### config.mk
export PLATFORM = ihp-sg13g2
export DESIGN_NAME = fp_multiply
export DESIGN_NICKNAME = d
export VERILOG_FILES = /design/src/rtl/fp_multiply.sv
export SDC_FILE = /design/constraint.sdc
export NUM_CORES = 1
export LEC_CHECK = 0
export BUFFER_PORTS_ARGS = -buffer_cell sg13g2_buf_2
export CORE_MARGIN = 25
export CORE_UTILIZATION = 55
export DETAILED_ROUTE_END_ITERATION = 10
export GPL_TIMING_DRIVEN = 0
export PLACE_DENSITY = 0.77
export SYNTH_ARGS = -nofsm -noshare
export SYNTH_HDL_FRONTEND = slang
export SYNTH_SLANG_ARGS = --single-unit
export TNS_END_PERCENT = 5
### constraint.sdc
create_clock -name CLOCK -period 2.11 [get_ports CLOCK]
set_input_delay 0.422 -clock CLOCK [delete_from_list [all_inputs] [get_ports CLOCK]]
set_output_delay 0.422 -clock CLOCK [all_outputs]
set_load 0.02 [all_outputs]
### src/rtl/fp_multiply.sv
// Sequential IEEE-754 single-precision multiplier: one shift-and-add step per cycle,
// then a single normalisation cycle with truncation and overflow/underflow flags.
module fp_multiply (
    input  logic        CLOCK,
    input  logic        RESET,
    input  logic        START,
    input  logic [31:0] InputA,
    input  logic [31:0] InputB,
    output logic [31:0] AxB,
    output logic        DONE,
    output logic        BUSY,
    output logic [1:0]  EXCEPTION
);

    typedef enum logic [1:0] {
        S_IDLE = 2'd0,
        S_MULT = 2'd1,
        S_NORM = 2'd2
    } state_t;

    state_t      state_q, state_d;
    logic        sign_q, sign_d;
    logic [7:0]  exp_a_q, exp_a_d;
    logic [7:0]  exp_b_q, exp_b_d;
    logic [47:0] mcand_q, mcand_d;
    logic [23:0] mplier_q, mplier_d;
    logic [47:0] acc_q, acc_d;
    logic [4:0]  cnt_q, cnt_d;
    logic [31:0] axb_q, axb_d;
    logic [1:0]  exc_q, exc_d;
    logic        done_q, done_d;
    logic        busy_q, busy_d;

    logic signed [9:0] e_sum_s;
    logic signed [9:0] e_norm_s;
    logic [22:0]       mant_s;

    // Exponent and mantissa of the finished product; 10-bit signed so nothing wraps.
    always_comb begin
        e_sum_s = $signed({2'b00, exp_a_q}) + $signed({2'b00, exp_b_q});
        if (acc_q[47]) begin
            e_norm_s = e_sum_s - 10'sd126;
            mant_s   = acc_q[46:24];
        end else begin
            e_norm_s = e_sum_s - 10'sd127;
            mant_s   = acc_q[45:23];
        end
    end

    // Next-state and datapath control.
    always_comb begin
        state_d  = state_q;
        sign_d   = sign_q;
        exp_a_d  = exp_a_q;
        exp_b_d  = exp_b_q;
        mcand_d  = mcand_q;
        mplier_d = mplier_q;
        acc_d    = acc_q;
        cnt_d    = cnt_q;
        axb_d    = axb_q;
        exc_d    = exc_q;
        done_d   = 1'b0;

        case (state_q)
            S_IDLE: begin
                if (START) begin
                    // Zero and denormal operands bypass the multiplier entirely.
                    if ((InputA[30:23] == 8'd0) || (InputB[30:23] == 8'd0)) begin
                        axb_d   = {InputA[31] ^ InputB[31], 31'd0};
                        exc_d   = 2'b00;
                        done_d  = 1'b1;
                        state_d = S_IDLE;
                    end else begin
                        sign_d   = InputA[31] ^ InputB[31];
                        exp_a_d  = InputA[30:23];
                        exp_b_d  = InputB[30:23];
                        mcand_d  = {24'd0, 1'b1, InputA[22:0]};
                        mplier_d = {1'b1, InputB[22:0]};
                        acc_d    = 48'd0;
                        cnt_d    = 5'd0;
                        state_d  = S_MULT;
                    end
                end else begin
                    state_d = S_IDLE;
                end
            end
            S_MULT: begin
                if (mplier_q[0]) begin
                    acc_d = acc_q + mcand_q;
                end else begin
                    acc_d = acc_q;
                end
                mcand_d  = {mcand_q[46:0], 1'b0};
                mplier_d = {1'b0, mplier_q[23:1]};
                cnt_d    = cnt_q + 5'd1;
                if (cnt_q == 5'd23) begin
                    state_d = S_NORM;
                end else begin
                    state_d = S_MULT;
                end
            end
            S_NORM: begin
                if ((e_norm_s >= 10'sd255) || (exp_a_q == 8'hFF) || (exp_b_q == 8'hFF)) begin
                    axb_d = {sign_q, 8'hFF, 23'd0};
                    exc_d = 2'b10;
                end else if (e_norm_s <= 10'sd0) begin
                    axb_d = {sign_q, 31'd0};
                    exc_d = 2'b01;
                end else begin
                    axb_d = {sign_q, e_norm_s[7:0], mant_s};
                    exc_d = 2'b00;
                end
                done_d  = 1'b1;
                state_d = S_IDLE;
            end
            default: begin
                state_d = S_IDLE;
            end
        endcase

        busy_d = (state_d != S_IDLE);
    end

    // State, datapath and output registers.
    always_ff @(posedge CLOCK or negedge RESET) begin
        if (!RESET) begin
            state_q  <= S_IDLE;
            sign_q   <= 1'b0;
            exp_a_q  <= 8'd0;
            exp_b_q  <= 8'd0;
            mcand_q  <= 48'd0;
            mplier_q <= 24'd0;
            acc_q    <= 48'd0;
            cnt_q    <= 5'd0;
            axb_q    <= 32'd0;
            exc_q    <= 2'b00;
            done_q   <= 1'b0;
            busy_q   <= 1'b0;
        end else begin
            state_q  <= state_d;
            sign_q   <= sign_d;
            exp_a_q  <= exp_a_d;
            exp_b_q  <= exp_b_d;
            mcand_q  <= mcand_d;
            mplier_q <= mplier_d;
            acc_q    <= acc_d;
            cnt_q    <= cnt_d;
            axb_q    <= axb_d;
            exc_q    <= exc_d;
            done_q   <= done_d;
            busy_q   <= busy_d;
        end
    end

    assign AxB       = axb_q;
    assign EXCEPTION = exc_q;
    assign DONE      = done_q;
    assign BUSY      = busy_q;

endmodule

### ihp-sg13g2_excerpts/config.mk
# Some lines of ihp-sg13g2/config.mk
# A value set with ?= is a default, which the design's own settings replace.
export DONT_USE_CELLS += \
sg13g2_lgcp_1 \
sg13g2_sighold \
sg13g2_slgcp_1 \
sg13g2_dfrbp_2
export IO_PLACER_V ?= Metal2
export IO_PLACER_H ?= Metal3
export MIN_ROUTING_LAYER    ?= Metal2
export MAX_ROUTING_LAYER    ?= Metal5
### ihp-sg13g2_excerpts/tech.lef
# Some lines of ihp-sg13g2/lef/sg13g2_tech.lef
LAYER Metal1
  TYPE ROUTING ;
  DIRECTION HORIZONTAL ;
  PITCH 0.42 ;
  WIDTH 0.16 ;
END Metal1
LAYER Metal2
  TYPE ROUTING ;
  DIRECTION VERTICAL ;
  PITCH 0.48 ;
  WIDTH 0.20 ;
END Metal2
LAYER Metal3
  TYPE ROUTING ;
  DIRECTION HORIZONTAL ;
  PITCH 0.42 ;
  WIDTH 0.20 ;
END Metal3
LAYER Metal4
  TYPE ROUTING ;
  DIRECTION VERTICAL ;
  PITCH 0.48 ;
  WIDTH 0.20 ;
END Metal4
LAYER Metal5
  TYPE ROUTING ;
  DIRECTION HORIZONTAL ;
  PITCH 0.42 ;
  WIDTH 0.20 ;
END Metal5
# Some lines of ihp-sg13g2/lef/sg13g2_stdcell.lef
SITE CoreSite
  CLASS CORE ;
  SIZE 0.48 BY 3.78 ;
END CoreSite
### ihp-sg13g2_excerpts/setRC.tcl
# Some lines of ihp-sg13g2/setRC.tcl
# Resistance in kohm and capacitance in pF, per um of wire. Final timing uses extracted values instead.
set_layer_rc -layer Metal2 -resistance 2.53519E-03 -capacitance 1.69121E-04
set_layer_rc -layer Metal3 -resistance 1.54329E-03 -capacitance 1.82832E-04
set_layer_rc -layer Metal4 -resistance 6.31424E-04 -capacitance 1.66454E-04
set_layer_rc -layer Metal5 -resistance 6.84051E-04 -capacitance 8.57431E-05
set_wire_rc -signal -resistance 2.07259E-03 -capacitance 1.73072E-04
set_wire_rc -clock -resistance 2.48603E-03 -capacitance 1.44812E-04
### ihp-sg13g2_excerpts/cells.lib
/* An excerpt, not the whole library; the values are those that the flow read. Cells: for some kinds
   of gate, the type with the most instances after synthesis. It also covers part of the worst setup
   path after layout. Some of that path's arcs have their delay table, with only the index points
   near the path's slews and loads. Where several tables fit an arc's edges, the slowest sets its
   delay; tables that set no delay on this path are left out. Everything else is left out. */
/* ihp-sg13g2/lib/sg13g2_stdcell_typ_1p20V_25C.lib */
library (sg13g2_stdcell_typ_1p20V_25C) {
  delay_model : table_lookup;
  capacitive_load_unit (1,pf);
  leakage_power_unit : "1pW";
  time_unit : "1ns";
  voltage_unit : "1V";
  input_threshold_pct_fall : 50;
  input_threshold_pct_rise : 50;
  nom_temperature : 25;
  nom_voltage : 1.2;
  output_threshold_pct_fall : 50;
  output_threshold_pct_rise : 50;
  slew_lower_threshold_pct_fall : 20;
  slew_lower_threshold_pct_rise : 20;
  slew_upper_threshold_pct_fall : 80;
  slew_upper_threshold_pct_rise : 80;
  operating_conditions (sg13g2_stdcell_typ_1p20V_25C) {
    process : 1;
    temperature : 25;
    voltage : 1.2;
  }
  lu_table_template (TIMING_DELAY_7x7ds1) {
    variable_1 : input_net_transition;
    variable_2 : total_output_net_capacitance;
  }
  cell (sg13g2_a21oi_1) {
    area : 9.072;
    cell_leakage_power : 114.477;
    pin (Y) {
      direction : "output";
      function : "!((A1*A2)+B1)";
    }
    pin (A1) {
      direction : "input";
      capacitance : 0.00301392;
    }
    pin (A2) {
      direction : "input";
      capacitance : 0.00304949;
    }
    pin (B1) {
      direction : "input";
      capacitance : 0.00287829;
    }
  }
  cell (sg13g2_a221oi_1) {
    area : 14.5152;
    pin (Y) {
      direction : "output";
      function : "!((A1*A2)+(B1*B2)+C1)";
      timing () {
        related_pin : "A2";
        timing_sense : negative_unate;
        timing_type : combinational;
        when : "(A1 * !B1 * !B2 * !C1)";
        cell_fall (TIMING_DELAY_7x7ds1) {
          index_1 ("0.0186, 0.0966");
          index_2 ("0.001, 0.0234");
          values ( \
            "0.0552026, 0.155315", \
            "0.0883934, 0.192661" \
          );
        }
      }
    }
    pin (A1) {
      direction : "input";
      capacitance : 0.00296655;
    }
    pin (A2) {
      direction : "input";
      capacitance : 0.00300247;
    }
    pin (B1) {
      direction : "input";
      capacitance : 0.00292453;
    }
    pin (B2) {
      direction : "input";
      capacitance : 0.00302059;
    }
    pin (C1) {
      direction : "input";
      capacitance : 0.0028559;
    }
  }
  cell (sg13g2_buf_4) {
    area : 14.5152;
    pin (X) {
      direction : "output";
      function : "A";
      timing () {
        related_pin : "A";
        timing_sense : positive_unate;
        timing_type : combinational;
        cell_fall (TIMING_DELAY_7x7ds1) {
          index_1 ("0.0186, 0.0966, 0.174");
          index_2 ("0.001, 0.0936");
          values ( \
            "0.0624446, 0.126646", \
            "0.0998451, 0.165055", \
            "0.124525, 0.191821" \
          );
        }
      }
    }
    pin (A) {
      direction : "input";
      capacitance : 0.00370215;
    }
  }
  cell (sg13g2_dfrbpq_1) {
    area : 48.9888;
    cell_leakage_power : 510.516;
    pin (Q) {
      direction : "output";
      function : "IQ";
    }
    pin (CLK) {
      direction : "input";
      capacitance : 0.00276968;
    }
    pin (D) {
      direction : "input";
      capacitance : 0.00141962;
    }
    pin (RESET_B) {
      direction : "input";
      capacitance : 0.00508666;
    }
    ff (IQ,IQN) {
      clear : "RESET_B'";
      clocked_on : "CLK";
      next_state : "D";
    }
  }
  cell (sg13g2_nand2_1) {
    area : 7.2576;
    cell_leakage_power : 81.2456;
    pin (Y) {
      direction : "output";
      function : "!(A*B)";
    }
    pin (A) {
      direction : "input";
      capacitance : 0.00288593;
    }
    pin (B) {
      direction : "input";
      capacitance : 0.00297812;
    }
  }
  cell (sg13g2_nor2_1) {
    area : 7.2576;
    cell_leakage_power : 82.9235;
    pin (Y) {
      direction : "output";
      function : "!(A+B)";
    }
    pin (A) {
      direction : "input";
      capacitance : 0.00304068;
    }
    pin (B) {
      direction : "input";
      capacitance : 0.00291906;
    }
  }
  cell (sg13g2_nor2b_2) {
    area : 12.7008;
    pin (Y) {
      direction : "output";
      function : "!(A+!B_N)";
      timing () {
        related_pin : "A";
        timing_sense : negative_unate;
        timing_type : combinational;
        cell_rise (TIMING_DELAY_7x7ds1) {
          index_1 ("0.0966, 0.174");
          index_2 ("0.001, 0.0468, 0.078");
          values ( \
            "0.0513053, 0.202243, 0.292557", \
            "0.0617032, 0.235822, 0.327424" \
          );
        }
      }
    }
    pin (A) {
      direction : "input";
      capacitance : 0.00567165;
    }
    pin (B_N) {
      direction : "input";
      capacitance : 0.00268047;
    }
  }
  cell (sg13g2_o21ai_1) {
    area : 9.072;
    cell_leakage_power : 126.64;
    pin (Y) {
      direction : "output";
      function : "!((A1+A2)*B1)";
    }
    pin (A1) {
      direction : "input";
      capacitance : 0.00337155;
    }
    pin (A2) {
      direction : "input";
      capacitance : 0.0033406;
    }
    pin (B1) {
      direction : "input";
      capacitance : 0.00320963;
    }
  }
  cell (sg13g2_xnor2_1) {
    area : 14.5152;
    pin (Y) {
      direction : "output";
      function : "!(A^B)";
      timing () {
        related_pin : "B";
        timing_sense : positive_unate;
        timing_type : combinational;
        when : "A";
        cell_fall (TIMING_DELAY_7x7ds1) {
          index_1 ("0.0186, 0.0966");
          index_2 ("0.001, 0.0234");
          values ( \
            "0.0719399, 0.16319", \
            "0.103958, 0.197621" \
          );
        }
      }
    }
    pin (A) {
      direction : "input";
      capacitance : 0.00562179;
    }
    pin (B) {
      direction : "input";
      capacitance : 0.00508831;
    }
  }
}
* The excerpt's cells in the synthesized netlist
** Cells by type
- o21ai_1 :: count 215, area 1950.5 um^2
- nand2_1 :: count 182, area 1320.9 um^2
- dfrbpq_1 :: count 180, area 8818.0 um^2
- a21oi_1 :: count 121, area 1097.7 um^2
- nor2_1 :: count 110, area 798.3 um^2
- xnor2_1 :: count 72, area 1045.1 um^2
- buf_4 :: count 26, area 377.4 um^2
- a221oi_1 :: count 20, area 290.3 um^2
- nor2b_2 :: count 1, area 12.7 um^2
- other types (24) :: count 567, area 5562.2 um^2
- total :: count 1494, area 21273.0 um^2

* Worst setup path after layout, arc by arc
Extracted parasitics: loads include the wires, and delays are computed at the effective capacitance, not at the whole load.
** Start of the path
- Path kind :: register -> register
- Launch clock arrival :: 0.3710 ns
** Arcs
- dfrbpq_2 :: arc CLK to Q, transitions rise to fall, wire delay to the input 0.0000 ns, slew at the input 0.0284 ns, fanout 1, output load 0.0092 pF, cell delay 0.1827 ns, arrival at the output 0.5537 ns
- buf_8 :: arc A to X, transitions fall to fall, wire delay to the input 0.0000 ns, slew at the input 0.0281 ns, fanout 8, output load 0.0360 pF, cell delay 0.0798 ns, arrival at the output 0.6335 ns
- xnor2_1 :: arc B to Y, transitions fall to fall, wire delay to the input 0.0004 ns, slew at the input 0.0284 ns, fanout 2, output load 0.0127 pF, cell delay 0.1236 ns, arrival at the output 0.7575 ns
- nor4_2 :: arc C to Y, transitions fall to rise, wire delay to the input 0.0001 ns, slew at the input 0.0916 ns, fanout 2, output load 0.0173 pF, cell delay 0.2122 ns, arrival at the output 0.9698 ns
- nand3_1 :: arc A to Y, transitions rise to fall, wire delay to the input 0.0004 ns, slew at the input 0.2009 ns, fanout 1, output load 0.0060 pF, cell delay 0.1285 ns, arrival at the output 1.0988 ns
- buf_2 :: arc A to X, transitions fall to fall, wire delay to the input 0.0001 ns, slew at the input 0.0994 ns, fanout 2, output load 0.0163 pF, cell delay 0.1190 ns, arrival at the output 1.2178 ns
- buf_1 :: arc A to X, transitions fall to fall, wire delay to the input 0.0004 ns, slew at the input 0.0388 ns, fanout 1, output load 0.0046 pF, cell delay 0.0702 ns, arrival at the output 1.2885 ns
- nor2_1 :: arc B to Y, transitions fall to rise, wire delay to the input 0.0001 ns, slew at the input 0.0247 ns, fanout 1, output load 0.0038 pF, cell delay 0.0542 ns, arrival at the output 1.3427 ns
- o21ai_1 :: arc B1 to Y, transitions rise to fall, wire delay to the input 0.0000 ns, slew at the input 0.0499 ns, fanout 1, output load 0.0049 pF, cell delay 0.0566 ns, arrival at the output 1.3994 ns
- buf_4 :: arc A to X, transitions fall to fall, wire delay to the input 0.0000 ns, slew at the input 0.0584 ns, fanout 3, output load 0.0221 pF, cell delay 0.0960 ns, arrival at the output 1.4954 ns
- nand4_1 :: arc C to Y, transitions fall to rise, wire delay to the input 0.0007 ns, slew at the input 0.0318 ns, fanout 2, output load 0.0109 pF, cell delay 0.0681 ns, arrival at the output 1.5642 ns
- nand3_1 :: arc A to Y, transitions rise to fall, wire delay to the input 0.0001 ns, slew at the input 0.0690 ns, fanout 2, output load 0.0145 pF, cell delay 0.1467 ns, arrival at the output 1.7110 ns
- a221oi_1 :: arc A1 to Y, transitions fall to rise, wire delay to the input 0.0004 ns, slew at the input 0.1425 ns, fanout 1, output load 0.0031 pF, cell delay 0.1662 ns, arrival at the output 1.8776 ns
- buf_2 :: arc A to X, transitions rise to rise, wire delay to the input 0.0000 ns, slew at the input 0.1100 ns, fanout 3, output load 0.0160 pF, cell delay 0.1210 ns, arrival at the output 1.9985 ns
- a221oi_1 :: arc A2 to Y, transitions rise to fall, wire delay to the input 0.0003 ns, slew at the input 0.0456 ns, fanout 1, output load 0.0087 pF, cell delay 0.1017 ns, arrival at the output 2.1006 ns
- nor2b_2 :: arc A to Y, transitions fall to rise, wire delay to the input 0.0001 ns, slew at the input 0.1380 ns, fanout 1, output load 0.0118 pF, cell delay 0.0953 ns, arrival at the output 2.1960 ns
- buf_8 :: arc A to X, transitions rise to rise, wire delay to the input 0.0002 ns, slew at the input 0.0816 ns, fanout 5, output load 0.0253 pF, cell delay 0.0960 ns, arrival at the output 2.2921 ns
- nand3_1 :: arc A to Y, transitions rise to fall, wire delay to the input 0.0004 ns, slew at the input 0.0283 ns, fanout 2, output load 0.0093 pF, cell delay 0.0983 ns, arrival at the output 2.3908 ns
- a221oi_1 :: arc B2 to Y, transitions fall to rise, wire delay to the input 0.0001 ns, slew at the input 0.1212 ns, fanout 1, output load 0.0044 pF, cell delay 0.1739 ns, arrival at the output 2.5647 ns
- or2_1 :: arc A to X, transitions rise to rise, wire delay to the input 0.0000 ns, slew at the input 0.1279 ns, fanout 1, output load 0.0048 pF, cell delay 0.1147 ns, arrival at the output 2.6795 ns
** End of the path
- Arrival time :: 2.6795 ns
- Data required time :: 2.3648 ns
- Path slack :: -0.3147 ns

==> impl_metrics.yaml <==
grt:
  number_of_global_route_vias_before_repair: 10936
  number_of_antenna_violations_at_the_first_check_in_global_routing: 0
  maximum_number_of_pins_on_one_net_before_global_route_repair: 17
  grt_use_total_pct: 10.2
  grt_first_pass_wirelength_um: 73500
  grt_remaining_overflow: 0
job:
  maxCapViolCount: 0
routing:
  wl_metal4_um: 2690
  antenna_left: 0
  route.vias.total: 11507
  finalWirelength_um: 48300
  routed_vias_inst: 6.36
  dr.first_iter.drc_count: 975
  metal3_wirelength_um: 21500
  drt_pre_antenna_iters: 5
  top_signal_layer_used: "Metal5"
  avgRoutedWirePerCell_um: 26.7
  metal2_length_um: 24100
  drc_errors: 0
sta:
  min_period_over_period_pct: 115
  fmax_mhz: 412
  totalNegativeSetupSlack_ns: -5.78
  fin_worst_skew_ns: 0.00779
  final-max-slew-violation-count: 0
  worst_slew_pin_slew_ns: 0.354
  max_slew_headroom_at_the_worst_pin_pct: 85.9
  final_period_minus_worst_setup_slack_ns: 2.42
  hold-worst-slack_ns: 0.234
  drv_fanout: 1
  grt_setup_unrepaired: "true"
  timing.final.ws_setup_ns: -0.315
  hold_violations: 0
  setup-violations-final: 39
die:
  floorplan.tapcells: 0
  boundaryPins: 103
  initial_utilization_pct: 56.3
  horizontal_extent_of_the_die_um: 247
  die_height_um: 247
  floorplan.core_area_sq_um: 37800
  placementRows: 51
  die_area_sq_um: 60800
clocking:
  cts_max_level: 5
  worst_setup_hold_path_clk_slew_ns: 0.03
  cts_made_buffers: 49
  cts_max_path_buffers: 3
  hold_buffers: 0
  cts-root-buf: "sg13g2_buf_8"
  tritoncts: "done"
  worstSkewPairLatency_ns: 0.38
  number_of_sinks_driven_by_the_clock_tree: 180
synthesis:
  synth-compound-area-share_pct: 19.2
  yosysSeqAreaShare_pct: 41.5
  post_synth_main_area_contributors: "sg13g2_dfrbpq_1 (41%), sg13g2_o21ai_1 (9.2%), sg13g2_nand2_1 (6.2%), sg13g2_a21oi_1 (5.2%), sg13g2_xnor2_1 (4.9%)"
  netlist_instances: 1494
  netlist.top_cell.by_area: "sg13g2_dfrbpq_1"
  ys.flop_type: "sg13g2_dfrbpq_1"
  synth_most_common_cell: "sg13g2_o21ai_1"
  synth_comb_area_leader: "simple AND/OR/NAND/NOR gates"
  synthesized_area_fraction_occupied_by_and_or_nand_nor_cells_pct: 22.6
  synth.top_cells.by_count: "sg13g2_o21ai_1 (215), sg13g2_nand2_1 (182), sg13g2_dfrbpq_1 (180)"
  ys_warn_count: 1
  synth_area_per_cell_sq_um: 14.2
  synthDominantCellAreaShare_pct: 41.5
  muxShareOfSynthArea_pct: 1.96
  count_of_unique_library_cells_instantiated_by_yosys: 33
  syn-num-nets: 1561
  post_synth_xor_area_fraction_pct: 6.28
  synth.cell_area_sq_um: 21300
  synth-seq-cells: 180
status:
  failed_checks: "max-fanout violations, negative setup slack"
  status: "finished, violations left"
critical_path:
  rrSetupSlack_ns: -0.31
  cp-start-kind: "register"
  critical_path.endpoint_type: "register"
  rr_worst_depth: 19
  critPathMaxFanout: 8
  cp.required_ns: 2.36
  crit_arrival_ns: 2.68
  critical_path_class: "reg2reg"
cells_and_area:
  layoutNonFillerInstCount: 1810
  postLayoutCellArea_sq_um: 25300
  final_core_util_pct: 66.9
  fraction_of_final_layout_cells_with_drive_strength_greater_than_1_pct: 14.7
  layout.nets: 1867
  n_fill_cell: 1859
  antenna_cells_inserted: 0
  layout-area-overhead-vs-synth_pct: 18.8
placement:
  placedInstanceArea_sq_um: 22900
  place.detailed.instances: 1696
  routabilityCongestion: 0.516
  port_buffer_count: 102
  dp_hpwl_um: 36800
pwr:
  p_leak_nw: 951
  ir_drop_v: 0.0505
  p_per_area_nw_per_um2: 721
hold_path:
  hold_depth: 3
  hp-class: "in2reg"
[final timing paths]
kind / from / endpoint
setup / recovery: mcand_q[31] / acc_q[47]
hold / removal: InputB[30] / exp_b_q[7]
setup reg to reg: mcand_q[31] / acc_q[47]
hold reg to reg: AxB[0] / AxB[0]
max in group asynchronous: RESET / acc_q[16]
min in group asynchronous: RESET / EXCEPTION[0]
[critical path, stage by stage, from the launching register on]
cell and delay [ns]:
sg13g2_dfrbpq_2 0.18, sg13g2_buf_8 0.08, sg13g2_xnor2_1 0.12, sg13g2_nor4_2 0.21
sg13g2_nand3_1 0.13, sg13g2_buf_2 0.12, sg13g2_buf_1 0.07, sg13g2_nor2_1 0.05
sg13g2_o21ai_1 0.06, sg13g2_buf_4 0.10, sg13g2_nand4_1 0.07, sg13g2_nand3_1 0.15
sg13g2_a221oi_1 0.17, sg13g2_buf_2 0.12, sg13g2_a221oi_1 0.10, sg13g2_nor2b_2 0.10
sg13g2_buf_8 0.10, sg13g2_nand3_1 0.10, sg13g2_a221oi_1 0.17, sg13g2_or2_1 0.11
[sequential cells by signal (all words and copies together), names as in the netlist, 2 cells and up]
| signal | count |
|---|---|
| acc_q | 48 |
| mcand_q | 48 |
| AxB | 32 |
| mplier_q | 24 |
| exp_a_q | 8 |
| exp_b_q | 8 |
| cnt_q | 5 |
| EXCEPTION | 2 |
| state_q | 2 |
[routing by layer]
| layer | vias to the layer above | global-route usage [%] |
|---|---|---|
| Metal1 | 5820 | - |
| Metal2 | 5240 | 24.6 |
| Metal3 | 443 | 16.4 |
| Metal4 | 4 | 0.459 |
| Metal5 | - | 0 |
[cell families (layout without fill, tap and decap cells)]
family          Yosys count  in the layout
buf+inv                 218            534
mux                      23             23
flops                   180            180
simple gates            564            564
xor+xnor                 92             92
compound gates          417            417
[area by class of cell]
cell class	count	area (sq um)	area share (%)
Multi-Input combinational cell	1096	10800	42.6
Sequential cell	180	8850	35.0
Timing Repair Buffer	276	2450	9.71
Clock buffer	49	1500	5.95
Buffer	128	1250	4.94
Inverter	69	377	1.49
Clock inverter	12	65.3	0.258
[cells in the final DEF (no fill, tap or decap), types with 10 or more instances in the layout]
cell type,n
sg13g2_a21o_1,37
sg13g2_o21ai_1,215
sg13g2_dfrbpq_1,163
sg13g2_buf_4,23
sg13g2_xor2_1,20
sg13g2_inv_1,80
sg13g2_nor2b_1,24
sg13g2_xnor2_1,72
sg13g2_nor2_1,108
sg13g2_nand2_1,178
sg13g2_nand4_1,19
sg13g2_a221oi_1,20
sg13g2_a22oi_1,21
sg13g2_or2_1,19
sg13g2_and2_1,62
sg13g2_buf_16,18
sg13g2_nor4_2,10
sg13g2_buf_1,241
sg13g2_nand2b_1,11
sg13g2_a21oi_2,10
sg13g2_buf_2,119
sg13g2_dfrbpq_2,17
sg13g2_a21oi_1,113
sg13g2_mux2_1,23
sg13g2_buf_8,52
sg13g2_nand3_1,53
sg13g2_nor3_1,37
[where the power goes]
group	internal, mW	switching [mW]	total, mW
Combinational	3.13	4.51	7.64
Sequential	6.58	0.609	7.19
Clock	2.27	1.12	3.39
[through the flow]
stage          power, mW  setup slack (ns)
5_1_grt             19.3            -0.449
6_report            18.2            -0.315
2_1_floorplan       12.1           -0.0238
4_1_cts             17.9            -0.318
3_5_place_dp        14.3            -0.786
3_3_place_gp        13.7            -0.810
[timing repair]
item                                   in CTS  in global routing
pin swaps                                  29                 63
setup buffers                              38                 37
resized for setup                          31                 65
endpoints found under the hold margin       0                  0
setup endpoints to repair                  54                 61
(Power assumes the default switching activity.)
